File: src/rtl/dec_arb_pkg.sv
// Shared types and constants for the decode-datapath arbiter.
package dec_arb_pkg;

    typedef enum logic [1:0] {
        IDLE  = 2'd0,
        SERVE = 2'd1,
        PARK  = 2'd2
    } state_e;

    localparam int CODE_W        = 3;   // datapath code width
    localparam int IDX_W         = 3;   // requester index width (NREQ <= 8)
    localparam int BURST_W       = 4;   // burst counter width
    localparam int GCNT_W        = 4;   // per-requester accept counter width
    localparam int DEF_NREQ      = 4;
    localparam int DEF_MAX_BURST = 4;

endpackage

File: src/rtl/rr_pick.sv
// Combinational round-robin picker: first set request at or above the
// pointer, wrapping modulo NREQ.
module rr_pick
    import dec_arb_pkg::*;
#(
    parameter int NREQ = DEF_NREQ
) (
    input  logic [NREQ-1:0]  req,
    input  logic [IDX_W-1:0] ptr,
    output logic             found,
    output logic [IDX_W-1:0] idx
);

    int cand;

    // Scan candidates ptr, ptr+1, ... and keep the first requesting one.
    always_comb begin
        found = 1'b0;
        idx   = '0;
        cand  = 0;
        for (int k = 0; k < NREQ; k++) begin
            cand = int'(ptr) + k;
            if (cand >= NREQ) cand = cand - NREQ;
            for (int j = 0; j < NREQ; j++) begin
                if (!found && (j == cand) && req[j]) begin
                    found = 1'b1;
                    idx   = IDX_W'(j);
                end
            end
        end
    end

endmodule

File: src/rtl/dec_arbiter.sv
// Round-robin burst arbiter feeding one shared decode/count datapath.
// Optional feature: define DEC_ARBITER_STATS_EN to add per-requester
// 4-bit accept counters on oGCNT.
module dec_arbiter
    import dec_arb_pkg::*;
#(
    parameter int NREQ      = DEF_NREQ,
    parameter int MAX_BURST = DEF_MAX_BURST
) (
    input  logic                     iCLK,
    input  logic                     iRST,
    input  logic [NREQ-1:0]          iREQ,
    input  logic [CODE_W*NREQ-1:0]   iCODE,
    output logic [NREQ-1:0]          oGNT,
    output logic [IDX_W-1:0]         oOWNER,
    output logic                     oEN,
    output logic [CODE_W-1:0]        oDEC,
`ifdef DEC_ARBITER_STATS_EN
    output logic [GCNT_W*NREQ-1:0]   oGCNT,
`endif
    output logic                     oBUSY
);

    state_e              state_q, state_d;
    logic [NREQ-1:0]     gnt_q, gnt_d;
    logic [IDX_W-1:0]    owner_q, owner_d;
    logic                en_q, en_d;
    logic [CODE_W-1:0]   dec_q, dec_d;
    logic [BURST_W-1:0]  burst_q, burst_d;
    logic [IDX_W-1:0]    ptr_q, ptr_d;

    logic                req_own;
    logic [CODE_W-1:0]   code_own;
    logic                accept;
    logic [IDX_W-1:0]    ptr_inc;
    logic [IDX_W-1:0]    pick_ptr;
    logic                pick_found;
    logic [IDX_W-1:0]    pick_idx;
    logic [BURST_W-1:0]  burst_inc;

    // Owner's request and code, selected without a variable-width index.
    always_comb begin
        req_own  = 1'b0;
        code_own = '0;
        for (int i = 0; i < NREQ; i++) begin
            if (owner_q == IDX_W'(i)) begin
                req_own  = iREQ[i];
                code_own = iCODE[CODE_W*i +: CODE_W];
            end
        end
    end

    assign accept    = (state_q == SERVE) && (|gnt_q) && req_own;
    assign ptr_inc   = (owner_q == IDX_W'(NREQ-1)) ? '0 : owner_q + IDX_W'(1);
    assign burst_inc = burst_q + BURST_W'(1);

    // In PARK the pointer moves past the owner in the same cycle, so the
    // pick must already search from owner+1.
    assign pick_ptr = (state_q == PARK) ? ptr_inc : ptr_q;

    rr_pick #(.NREQ(NREQ)) u_pick (
        .req   (iREQ),
        .ptr   (pick_ptr),
        .found (pick_found),
        .idx   (pick_idx)
    );

    // Next-state and registered-output logic.
    always_comb begin
        state_d = state_q;
        gnt_d   = gnt_q;
        owner_d = owner_q;
        en_d    = 1'b0;
        dec_d   = dec_q;
        burst_d = burst_q;
        ptr_d   = ptr_q;
        case (state_q)
            IDLE: begin
                if (pick_found) begin
                    state_d = SERVE;
                    owner_d = pick_idx;
                    for (int i = 0; i < NREQ; i++) gnt_d[i] = (pick_idx == IDX_W'(i));
                end
            end
            SERVE: begin
                if (!accept) begin
                    // Owner released: give up the grant without taking a code.
                    state_d = PARK;
                    gnt_d   = '0;
                end else begin
                    en_d    = 1'b1;
                    dec_d   = code_own;
                    burst_d = burst_inc;
                    if (burst_inc == BURST_W'(MAX_BURST)) begin
                        state_d = PARK;
                        gnt_d   = '0;
                    end
                end
            end
            PARK: begin
                ptr_d   = ptr_inc;
                burst_d = '0;
                if (pick_found) begin
                    state_d = SERVE;
                    owner_d = pick_idx;
                    for (int i = 0; i < NREQ; i++) gnt_d[i] = (pick_idx == IDX_W'(i));
                end else begin
                    state_d = IDLE;
                end
            end
            default: begin
                state_d = IDLE;
                gnt_d   = '0;
            end
        endcase
    end

    // State and output registers; reset discards any accept in flight.
    always_ff @(posedge iCLK) begin
        if (iRST) begin
            state_q <= IDLE;
            gnt_q   <= '0;
            owner_q <= '0;
            en_q    <= 1'b0;
            dec_q   <= '0;
            burst_q <= '0;
            ptr_q   <= '0;
        end else begin
            state_q <= state_d;
            gnt_q   <= gnt_d;
            owner_q <= owner_d;
            en_q    <= en_d;
            dec_q   <= dec_d;
            burst_q <= burst_d;
            ptr_q   <= ptr_d;
        end
    end

    assign oGNT   = gnt_q;
    assign oOWNER = owner_q;
    assign oEN    = en_q;
    assign oDEC   = dec_q;
    assign oBUSY  = (state_q != IDLE);

`ifdef DEC_ARBITER_STATS_EN
    logic [NREQ-1:0][GCNT_W-1:0] gcnt_q, gcnt_d;

    // Count accepts per requester; counters wrap naturally.
    always_comb begin
        gcnt_d = gcnt_q;
        for (int i = 0; i < NREQ; i++) begin
            if (accept && (owner_q == IDX_W'(i))) gcnt_d[i] = gcnt_q[i] + GCNT_W'(1);
        end
    end

    // Accept counter registers.
    always_ff @(posedge iCLK) begin
        if (iRST) gcnt_q <= '0;
        else      gcnt_q <= gcnt_d;
    end

    assign oGCNT = gcnt_q;
`endif

endmodule

File: config.mk
export PLATFORM = ihp-sg13g2
export DESIGN_NAME = dec_arbiter
export DESIGN_NICKNAME = d
export VERILOG_FILES = /design/src/rtl/dec_arb_pkg.sv /design/src/rtl/rr_pick.sv /design/src/rtl/dec_arbiter.sv
export SDC_FILE = /design/constraint.sdc
export NUM_CORES = 1
export LEC_CHECK = 0
export BUFFER_PORTS_ARGS = -buffer_cell sg13g2_buf_1
export CAP_MARGIN = 30
export CELL_PAD_IN_SITES_DETAIL_PLACEMENT = 1
export CELL_PAD_IN_SITES_GLOBAL_PLACEMENT = 2
export CORE_MARGIN = 20
export CORE_UTILIZATION = 32
export DETAILED_ROUTE_END_ITERATION = 16
export GPL_TIMING_DRIVEN = 0
export PLACE_DENSITY = 0.8
export SLEW_MARGIN = 20
export SYNTH_ARGS = -nofsm -noshare
export SYNTH_HDL_FRONTEND = slang
export SYNTH_HIERARCHICAL = 1
export SYNTH_SLANG_ARGS = --single-unit
File: constraint.sdc
create_clock -name iCLK -period 1.7 [get_ports iCLK]
set_clock_uncertainty 0.1 [all_clocks]
set_input_delay 0.34 -clock iCLK [delete_from_list [all_inputs] [get_ports iCLK]]
set_output_delay 0.34 -clock iCLK [all_outputs]
set_load 0.01 [all_outputs]
# == Word level (Yosys, flattened, before mapping) ==
# Index checks and enable logic that the tools add are counted.
# word_totals
elab_cells,168
output_inout_bits,12
regBits,20
# classes
n_lt_le_gt_ge,4
n_reduce_logical,65
muxes,57
bitwise_logic,1
addsub,9
n_eq_ne,25
# op_table
cell,count
$eq 3x32->1 const A,8
$eq 2x32->1 const A,4
$logic_not 32->1,4
$mux 32,4
$ge 32x4->1 const B,3
$sub 32x4->32 const B,3
$mux 2,17
$logic_and 1x1->1,33
$mux 1,23
$mux 3,6
$mux 4,4
$pmux 4 s2,2
$logic_not 1->1,15
$eq 3x2->1 const B,4
$reduce_and 2->1,5
$add 3x2->4 const B,2
$eq 3x1->1 const B,2
$logic_not 3->1,2
$pmux 2 s3,1
$add 3x1->4 const B,1
$add 4x1->4 const B,1
$eq 4x3->1 const B,1
$ne 2x2->1 const B,2
$reduce_bool 2->1,2
11 further kinds,12

# == Depth between registers and ports, before layout ==
# Gate-level depths: netlist of run 1.
# depth
word_depth,71
depth_mapped,12
depth_no_buf,11

# == By module ==
# The synthesis of run 1 kept the hierarchy.
# by_module_without_submodules
module,n_inst,area_each_um2,cells_per_inst
dec_arbiter,1,1919.6,108
rr_pick,1,477.0,48

# == Worst setup path before layout of run 1 ==
# Ideal clock, no wire load.
# synth_path
kind,flip-flop to flip-flop
start,reg owner_q[0] (netlist: oOWNER[0])
end,reg gnt_q[0] (netlist: oGNT[0])
path_stages_with_launch,13
period_less_slack_ps,1645
setup_time_ps,130
slack_ps,55
arrival_ps,1415
required_ps,1470
cell_sequence,dfrbpq_1 > buf_4 > xnor2_1 > o21ai_1 > buf_8 > nor2b_1 > a221oi_1 > nand3_1 > or2_1 > nand2b_1 > nor4_1 > nand2b_1 > o21ai_1
# synth_between
elab_cells_between_ends,127
# synth_lines
item,line_no,text
from (decl),dec_arbiter.sv:26,"logic [IDX_W-1:0] owner_q, owner_d;"
from (signal assigned),dec_arbiter.sv:131,owner_q <= owner_d;
$add 3x1->3 or $eq 3x2->1 (tied branches),dec_arbiter.sv:54,assign ptr_inc = (owner_q == IDX_W'(NREQ-1)) ? '0 : owner_q + IDX_W'(1);
$mux 3 (*),dec_arbiter.sv:54,
$mux 3 (*),--,
named net pick_ptr[1],dec_arbiter.sv:36,logic [IDX_W-1:0] pick_ptr;
$sub 3x3->4 or $ge 3x3->1 (tied branches),rr_pick.sv:23,if (cand >= NREQ) cand = cand - NREQ;
$mux 32,rr_pick.sv:23,
$logic_not 32->1,rr_pick.sv:25,if (!found && (j == cand) && req[j]) begin
$logic_and 1x1->1,rr_pick.sv:25,
[54 not listed],--,
$logic_and 1x1->1 (2 in a row),rr_pick.sv:25,
$mux 1,rr_pick.sv:25,
$logic_not 1->1,rr_pick.sv:25,
$logic_and 1x1->1 (2 in a row),rr_pick.sv:25,
$mux 1 (*),rr_pick.sv:25,
named net pick_found,dec_arbiter.sv:37,logic pick_found;
$ne 2x1->1 (no line) (*),--,
$reduce_and 2->1 (no line) (*),--,
to (signal assigned),dec_arbiter.sv:130,gnt_q <= gnt_d;
to (decl),dec_arbiter.sv:25,"logic [NREQ-1:0] gnt_q, gnt_d;"
# The timed path passes the listed nets; every way through them passes the cells marked *. The select of a mux whose other input is x is not followed.
# A chain may end at the register's enable or synchronous reset.

# == Worst setup path after layout of run 1 ==
# layout_path
start,reg state_q[0]
end,reg gnt_q[0] (netlist: oGNT[0])
# layout_between
elab_cells_between_ends,122
# layout_lines
item,line_no,text
from (decl),dec_arbiter.sv:24,"state_e state_q, state_d;"
from (signal assigned),dec_arbiter.sv:129,state_q <= state_d;
$eq 2x2->1 (*),dec_arbiter.sv:59,assign pick_ptr = (state_q == PARK) ? ptr_inc : ptr_q;
$mux 3 (*),--,
named net pick_ptr[1],dec_arbiter.sv:36,
$sub 3x3->4 or $ge 3x3->1 (tied branches),rr_pick.sv:23,
$mux 32,rr_pick.sv:23,
$logic_not 32->1,rr_pick.sv:25,
$logic_and 1x1->1,rr_pick.sv:25,
$mux 1,rr_pick.sv:25,
[53 not listed],--,
$logic_and 1x1->1 (2 in a row),rr_pick.sv:25,
$mux 1,rr_pick.sv:25,
$logic_not 1->1,rr_pick.sv:25,
$logic_and 1x1->1 (2 in a row),rr_pick.sv:25,
$mux 1 (*),rr_pick.sv:25,
named net pick_found,dec_arbiter.sv:37,
$ne 2x1->1 (no line) (*),--,
$reduce_and 2->1 (no line) (*),--,
# Marked as above.

==> results of run 1 <==
-- metrics by stage --
stage	utilization	setup WS [ns]	area [um^2]	hold WS (ns)	cells
floorplan	-	0.0549	2530	0.164	175
global placement	0.383	-0.217	2740	0.181	203
detailed placement	0.388	-0.415	2770	0.191	208
CTS	0.448	-0.195	3200	0.203	250
global route	0.464	-0.319	3310	0.226	249
finish	0.464	-0.180	3310	0.198	249
-- worst max path at each step --
stage | startpoint | to | slack (ns) | cells past startpoint
6_report | state_q[0]$_SDFFE_PP0P_ | oGNT[0]$_SDFFE_PP0P_ | -0.18 | 11
5_1_grt | state_q[0]$_SDFFE_PP0P_ | oGNT[3]$_SDFFE_PP0P_ | -0.32 | 12
4_1_cts | state_q[0]$_SDFFE_PP0P_ | ptr_q[0]$_SDFF_PP0_ | -0.19 | 24
3_5_place_dp | state_q[0]$_SDFFE_PP0P_ | oGNT[0]$_SDFFE_PP0P_ | -0.42 | 12
3_3_place_gp | state_q[0]$_SDFFE_PP0P_ | oGNT[2]$_SDFFE_PP0P_ | -0.22 | 11
2_1_floorplan | oOWNER[0]$_SDFFE_PP0P_ | oGNT[0]$_SDFFE_PP0P_ | 0.05 | 12
-- power by group --
part           switching, uW  total, uW  internal, uW
clock network            103        211           108
logic                    178        376           199
registers               12.6        689           677
-- cell families (layout without fill, tap and decap cells) --
kind of cell | after synthesis | count (layout) | synth area share
buffers and inverters | 18 | 92 | 0.0734
AO/OA/AOI/OAI | 39 | 39 | 0.158
XOR/XNOR | 2 | 2 | 0.0121
multiplexers | 5 | 5 | 0.0712
flip-flops | 20 | 20 | 0.409
other | 2 | 21 | 0.00606
AND/OR/NAND/NOR | 70 | 70 | 0.270
-- final cells by class --
| type | instances | area [um^2] |
|---|---|---|
| Buffer | 7 | 107 |
| Clock buffer | 5 | 72.6 |
| Fill cell | 526 | 3830 |
| Inverter | 10 | 58.1 |
| Multi-Input combinational cell | 116 | 1330 |
| Sequential cell | 20 | 987 |
| Tie cell | 21 | 152 |
| Timing Repair Buffer | 70 | 608 |
-- cells in the final DEF (no fill, tap or decap), types with 2 or more instances in the layout --
master / instances
and2_1: 2
mux4_1: 4
a21o_1: 2
nand2_1: 12
nor2b_1: 6
nand3_1: 5
inv_1: 8
buf_2: 7
nand2_2: 6
tiehi: 20
xnor2_1: 2
nor2b_2: 5
a22oi_1: 5
dfrbpq_2: 4
buf_1: 62
a21oi_2: 3
or2_1: 2
dfrbpq_1: 16
a21oi_1: 8
nand2b_2: 3
inv_2: 2
nand3b_1: 7
o21ai_1: 19
buf_4: 6
nor3_2: 2
buf_8: 6
nand2b_1: 6
nor2_1: 5
-- repair_timing --
action	CTS	global route
setup buffers	42	6
pin swaps	13	10
setup endpoints to repair	8	9
resized for setup	19	25
-- flip-flops by register name, indices dropped and copies added, names as in the netlist --
signal	flops
oGNT	4
burst_q	4
oDEC	3
oOWNER	3
oEN	1
state_q	2
ptr_q	3
-- per-layer routing --
metal | track usage | routed length [um]
Metal2 | 0.158 | 3950
Metal3 | 0.0691 | 1990
Metal4 | 0.00239 | 101
Metal5 | 0 | 0
-- worst max-delay path, stage by stage (launching register included) --
cell,delay (ns)
dfrbpq_2,0.18
nand2b_2,0.15
buf_8,0.11
o21ai_1,0.19
buf_2,0.14
nor2b_2,0.12
a22oi_1,0.08
or3_1,0.20
or2_1,0.17
nor2_2,0.06
a22oi_1,0.13
o21ai_1,0.12
==> results.toml, run 1 <==
[worst_setup_path]
path_max_fanout = 4
rrSetupSlack_ns = -0.18
cp.required_ns = 1.65
r2r_end = "oGNT[0]$_SDFFE_PP0P_"
critPathKind = "reg -> reg"
rr_worst_depth = 11
end_kind = "flip-flop"
cp.arrival_ns = 1.83
r2r-start = "state_q[0]$_SDFFE_PP0P_"
start_kind = "flip-flop"

[global_route]
grt_antenna_before_repair = 0
grt_overflow = 0
track_usage = 0.0544
grt_pass1_wl_um = 9530
grt_pass1_vias = 1451
grt_max_degree = 9

[outcome]
failed_checks = "setup timing"
status = "finished, violations left"

[route]
drt_iter0_drc = 86
wl_per_cell_um = 24.3
ant_nets = 0
num_vias = 1337
drc_errors = 0
avgViaCountPerCell = 5.37
first_pass_iters = 4
wirelength_um = 6040

[finish]
nets = 269
antennaDiodeCount = 0
syn_to_final_growth_pct = 38.2
layout-drive-gt1-share = 0.205

[logic_synthesis]
syn_inst = 156
avgSynthCellArea_um2 = 15.4
yosysTopAreaCell = "dfrbpq_1"
synth_seq_cells = 20
ys_seq_area_frac = 0.409
ys_top_cells_by_count = "dfrbpq_1 (20), o21ai_1 (19), nand2_1 (18)"
ys_types = 31
ys.flop_type = "dfrbpq_1"
synth_top_area_frac = 0.409
yosysMostFrequentCell = "dfrbpq_1"
synth-warning-count = 4
synthTopCellsByArea = "dfrbpq_1 (41%), o21ai_1 (7.2%), mux4_1 (6.4%)"
syn-cell-area_um2 = 2400

[clock_tree]
cts_buffers = 5
cts_root_buf = "buf_4"
clkSlewWorstSetupHoldPaths_ns = 0.04
clk_latency_ns = 0.19
cts_max_level = 2
clockBufferDepth = 2
ctsHoldBuffers = 0
cts.sinks = 20
tritoncts = "built"

[sta]
drv_fanout = 0
rsz0062_at_grt = "yes"
setup_violations = 9
setup_slack_ns = -0.180
worstMarginPinSlew_ns = 0.214
fin_crit_ns = 1.88
post-route-period-util = 1.11
hold_viol = 0
fmax_ghz = 0.532
slew_headroom = 0.915
drv_slew = 0
setup_tns_ns = -1.31

[power]
design_power_total_uw = 1280
power.leakage_uw = 0.229
irDropWorstVdd_mv = 2.28
powerDensity_nw_per_um2 = 385

[place]
io_buffers = 28
dp_hpwl_um = 4240
gp_congestion = 0.472

[hold_path]
hold_depth = 2
min_to = "oDEC[2]$_SDFFE_PP0P_"
min-delay-start = "oDEC[2]$_SDFFE_PP0P_"
holdCritPathClass = "reg -> reg"

[floorplan]
dieArea_um2 = 16000
die_h_um = 127
taps = 0
initial_utilization = 0.335
io_pins = 30
rows = 22
die_w_um = 127
core_area_um2 = 7150

[run]
max_cap_viol_count = 0
No activity file was read; power rests on OpenSTA's default activity.
==> run 2: changes to the inputs <==
Clock period 1.7 ns to 1.6 ns, I/O delays scaled along.
==> run 2 against run 1 <==
  * The flow still finishes with violations (setup timing)
  * Sequential share of layout area grew 0.20 points
  * Maximum frequency grew 6.4%
  * Critical path depth increased by 3
  * Total power grew 4.8%
  * Setup slack better by 0.014 ns
  * Wire length shrank 3.7%
  * First-iteration DRC count shrank 20%
  * Clock power rose by 10%
  * Critical path type unchanged
  * Largest power group unchanged
==> results.toml, run 2 (synthesized netlist as in run 1, its figures left out) <==
[floorplan]
dieArea_um2 = 16000
die_w_um = 127
io_pins = 30
rows = 22
core_area_um2 = 7150
initial_utilization = 0.335
die_h_um = 127
taps = 0

[sta]
drv_fanout = 0
rsz0062_at_grt = "yes"
post-route-period-util = 1.10
slew_headroom = 0.915
drv_slew = 0
worstMarginPinSlew_ns = 0.213
fin_crit_ns = 1.77
setup_slack_ns = -0.166
setup_violations = 9
hold_viol = 0
fmax_ghz = 0.566

[power]
seqPwrFrac = 0.547
power.leakage_uw = 0.228
net-switching-power_uw = 298
irDropWorstVdd_mv = 2.98
powerDensity_nw_per_um2 = 406
design_power_total_uw = 1340
power.internal_uw = 1040
switching_share = 0.223
clkPwrFrac = 0.174
combPwrFrac = 0.279

[finish]
nets = 272
final_common_cell = "buf_1"
syn_to_final_growth_pct = 37.3
fin_area_um2 = 3290
layout-drive-gt1-share = 0.146
final_cell_mix = "buf_1 (71), tiehi (20), o21ai_1 (19)"
multi_input_area_um2 = 1290
antennaDiodeCount = 0
seqCellArea_um2 = 987
fin_cells = 253
n_fill_cell = 543

[route]
avgViaCountPerCell = 5.32
ant_nets = 0
wirelength_um = 5820
num_vias = 1346
drc_errors = 0
drt_iter0_drc = 69
first_pass_iters = 4
wl_per_cell_um = 23.0

[global_route]
grt_overflow = 0
grt_antenna_before_repair = 0
track_usage = 0.0531
grt_max_degree = 9
grt_pass1_wl_um = 9260
grt_pass1_vias = 1398

[worst_setup_path]
path_max_fanout = 8
end_kind = "flip-flop"
cp.required_ns = 1.56
start_kind = "flip-flop"
critPathKind = "reg -> reg"
cp.arrival_ns = 1.72

[clock_tree]
cts_buffers = 5
cts.sinks = 20
cts_root_buf = "buf_4"
clk_latency_ns = 0.19
clockBufferDepth = 2
tritoncts = "built"
cts_max_level = 2
ctsHoldBuffers = 0
clkSlewWorstSetupHoldPaths_ns = 0.04

[hold_path]
holdCritPathClass = "reg -> reg"

[run]
max_cap_viol_count = 0

[place]
io_buffers = 28
gp_congestion = 0.473
pre_cts_ws_ns = -0.488
place_area_um2 = 2810
dp_cells = 208
dp_hpwl_um = 4270

[outcome]
failed_checks = "setup timing"
status = "finished, violations left"
==> run 2: area by class of cell <==
type,instances,area share
Multi-Input combinational cell,116,0.391
Sequential cell,20,0.300
Timing Repair Buffer,72,0.181
Tie cell,21,0.0463
Buffer,8,0.0397
Clock buffer,6,0.0243
Inverter,10,0.0176
==> run 2: power groups by stage <==
stage / registers [uW] / clock network [uW] / logic, uW
3_5_place_dp: 742 / 0 / 285
5_1_grt: 733 / 264 / 409
4_1_cts: 731 / 240 / 356
6_report: 732 / 233 / 373
3_3_place_gp: 740 / 0 / 275
2_1_floorplan: 742 / 0 / 209
==> run 2: per-layer routing <==
| layer | global-route usage | wire (um) | vias to the layer above | share of wire |
|---|---|---|---|---|
| Metal3 | 0.0655 | 2000 | 28 | 0.34 |
| Metal1 | - | - | 739 | - |
| Metal4 | 0 | 166 | 0 | 0.029 |
| Metal2 | 0.160 | 3650 | 579 | 0.63 |
| Metal5 | 0 | 0 | - | 0 |
==> run 2: through the flow <==
stage	setup TNS, ns	utilization	hold slack, ns
after floorplan	-0.00412	-	0.164
after global placement	-1.65	0.388	0.185
after detailed placement	-3.47	0.393	0.195
after CTS	-1.48	0.454	0.207
after global routing	-2.56	0.461	0.230
final	-1.22	0.461	0.203
==> run 2: path summary, 6_finish.rpt <==
kind	startpoint	endpoint	slack, ns	cells after the start
max	state_q[0]$_SDFFE_PP0P_	oGNT[0]$_SDFFE_PP0P_	-0.17	14
min	oDEC[2]$_SDFFE_PP0P_	oDEC[2]$_SDFFE_PP0P_	0.20	2
max reg2reg	state_q[0]$_SDFFE_PP0P_	oGNT[0]$_SDFFE_PP0P_	-0.17	14
min reg2reg	oDEC[2]$_SDFFE_PP0P_	oDEC[2]$_SDFFE_PP0P_	0.20	2
==> run 2: worst max-delay path: stages, from the launching register on <==
cell and delay [ns]:
dfrbpq_2 0.18, nand2b_2 0.11, buf_8 0.09, nand2_1 0.04
o21ai_1 0.09, buf_8 0.11, buf_16 0.07, nand2b_1 0.10
buf_1 0.10, a22oi_1 0.11, o21ai_1 0.08, a21o_2 0.16
nor4_2 0.17, nand2b_1 0.08, o21ai_1 0.04
==> run 2: repair_timing <==
action | 4_1_cts | 5_1_grt
endpoints found under the setup margin | 8 | 9
setup buffers | 38 | 3
gates resized for setup | 16 | 6
pin swaps | 15 | 8
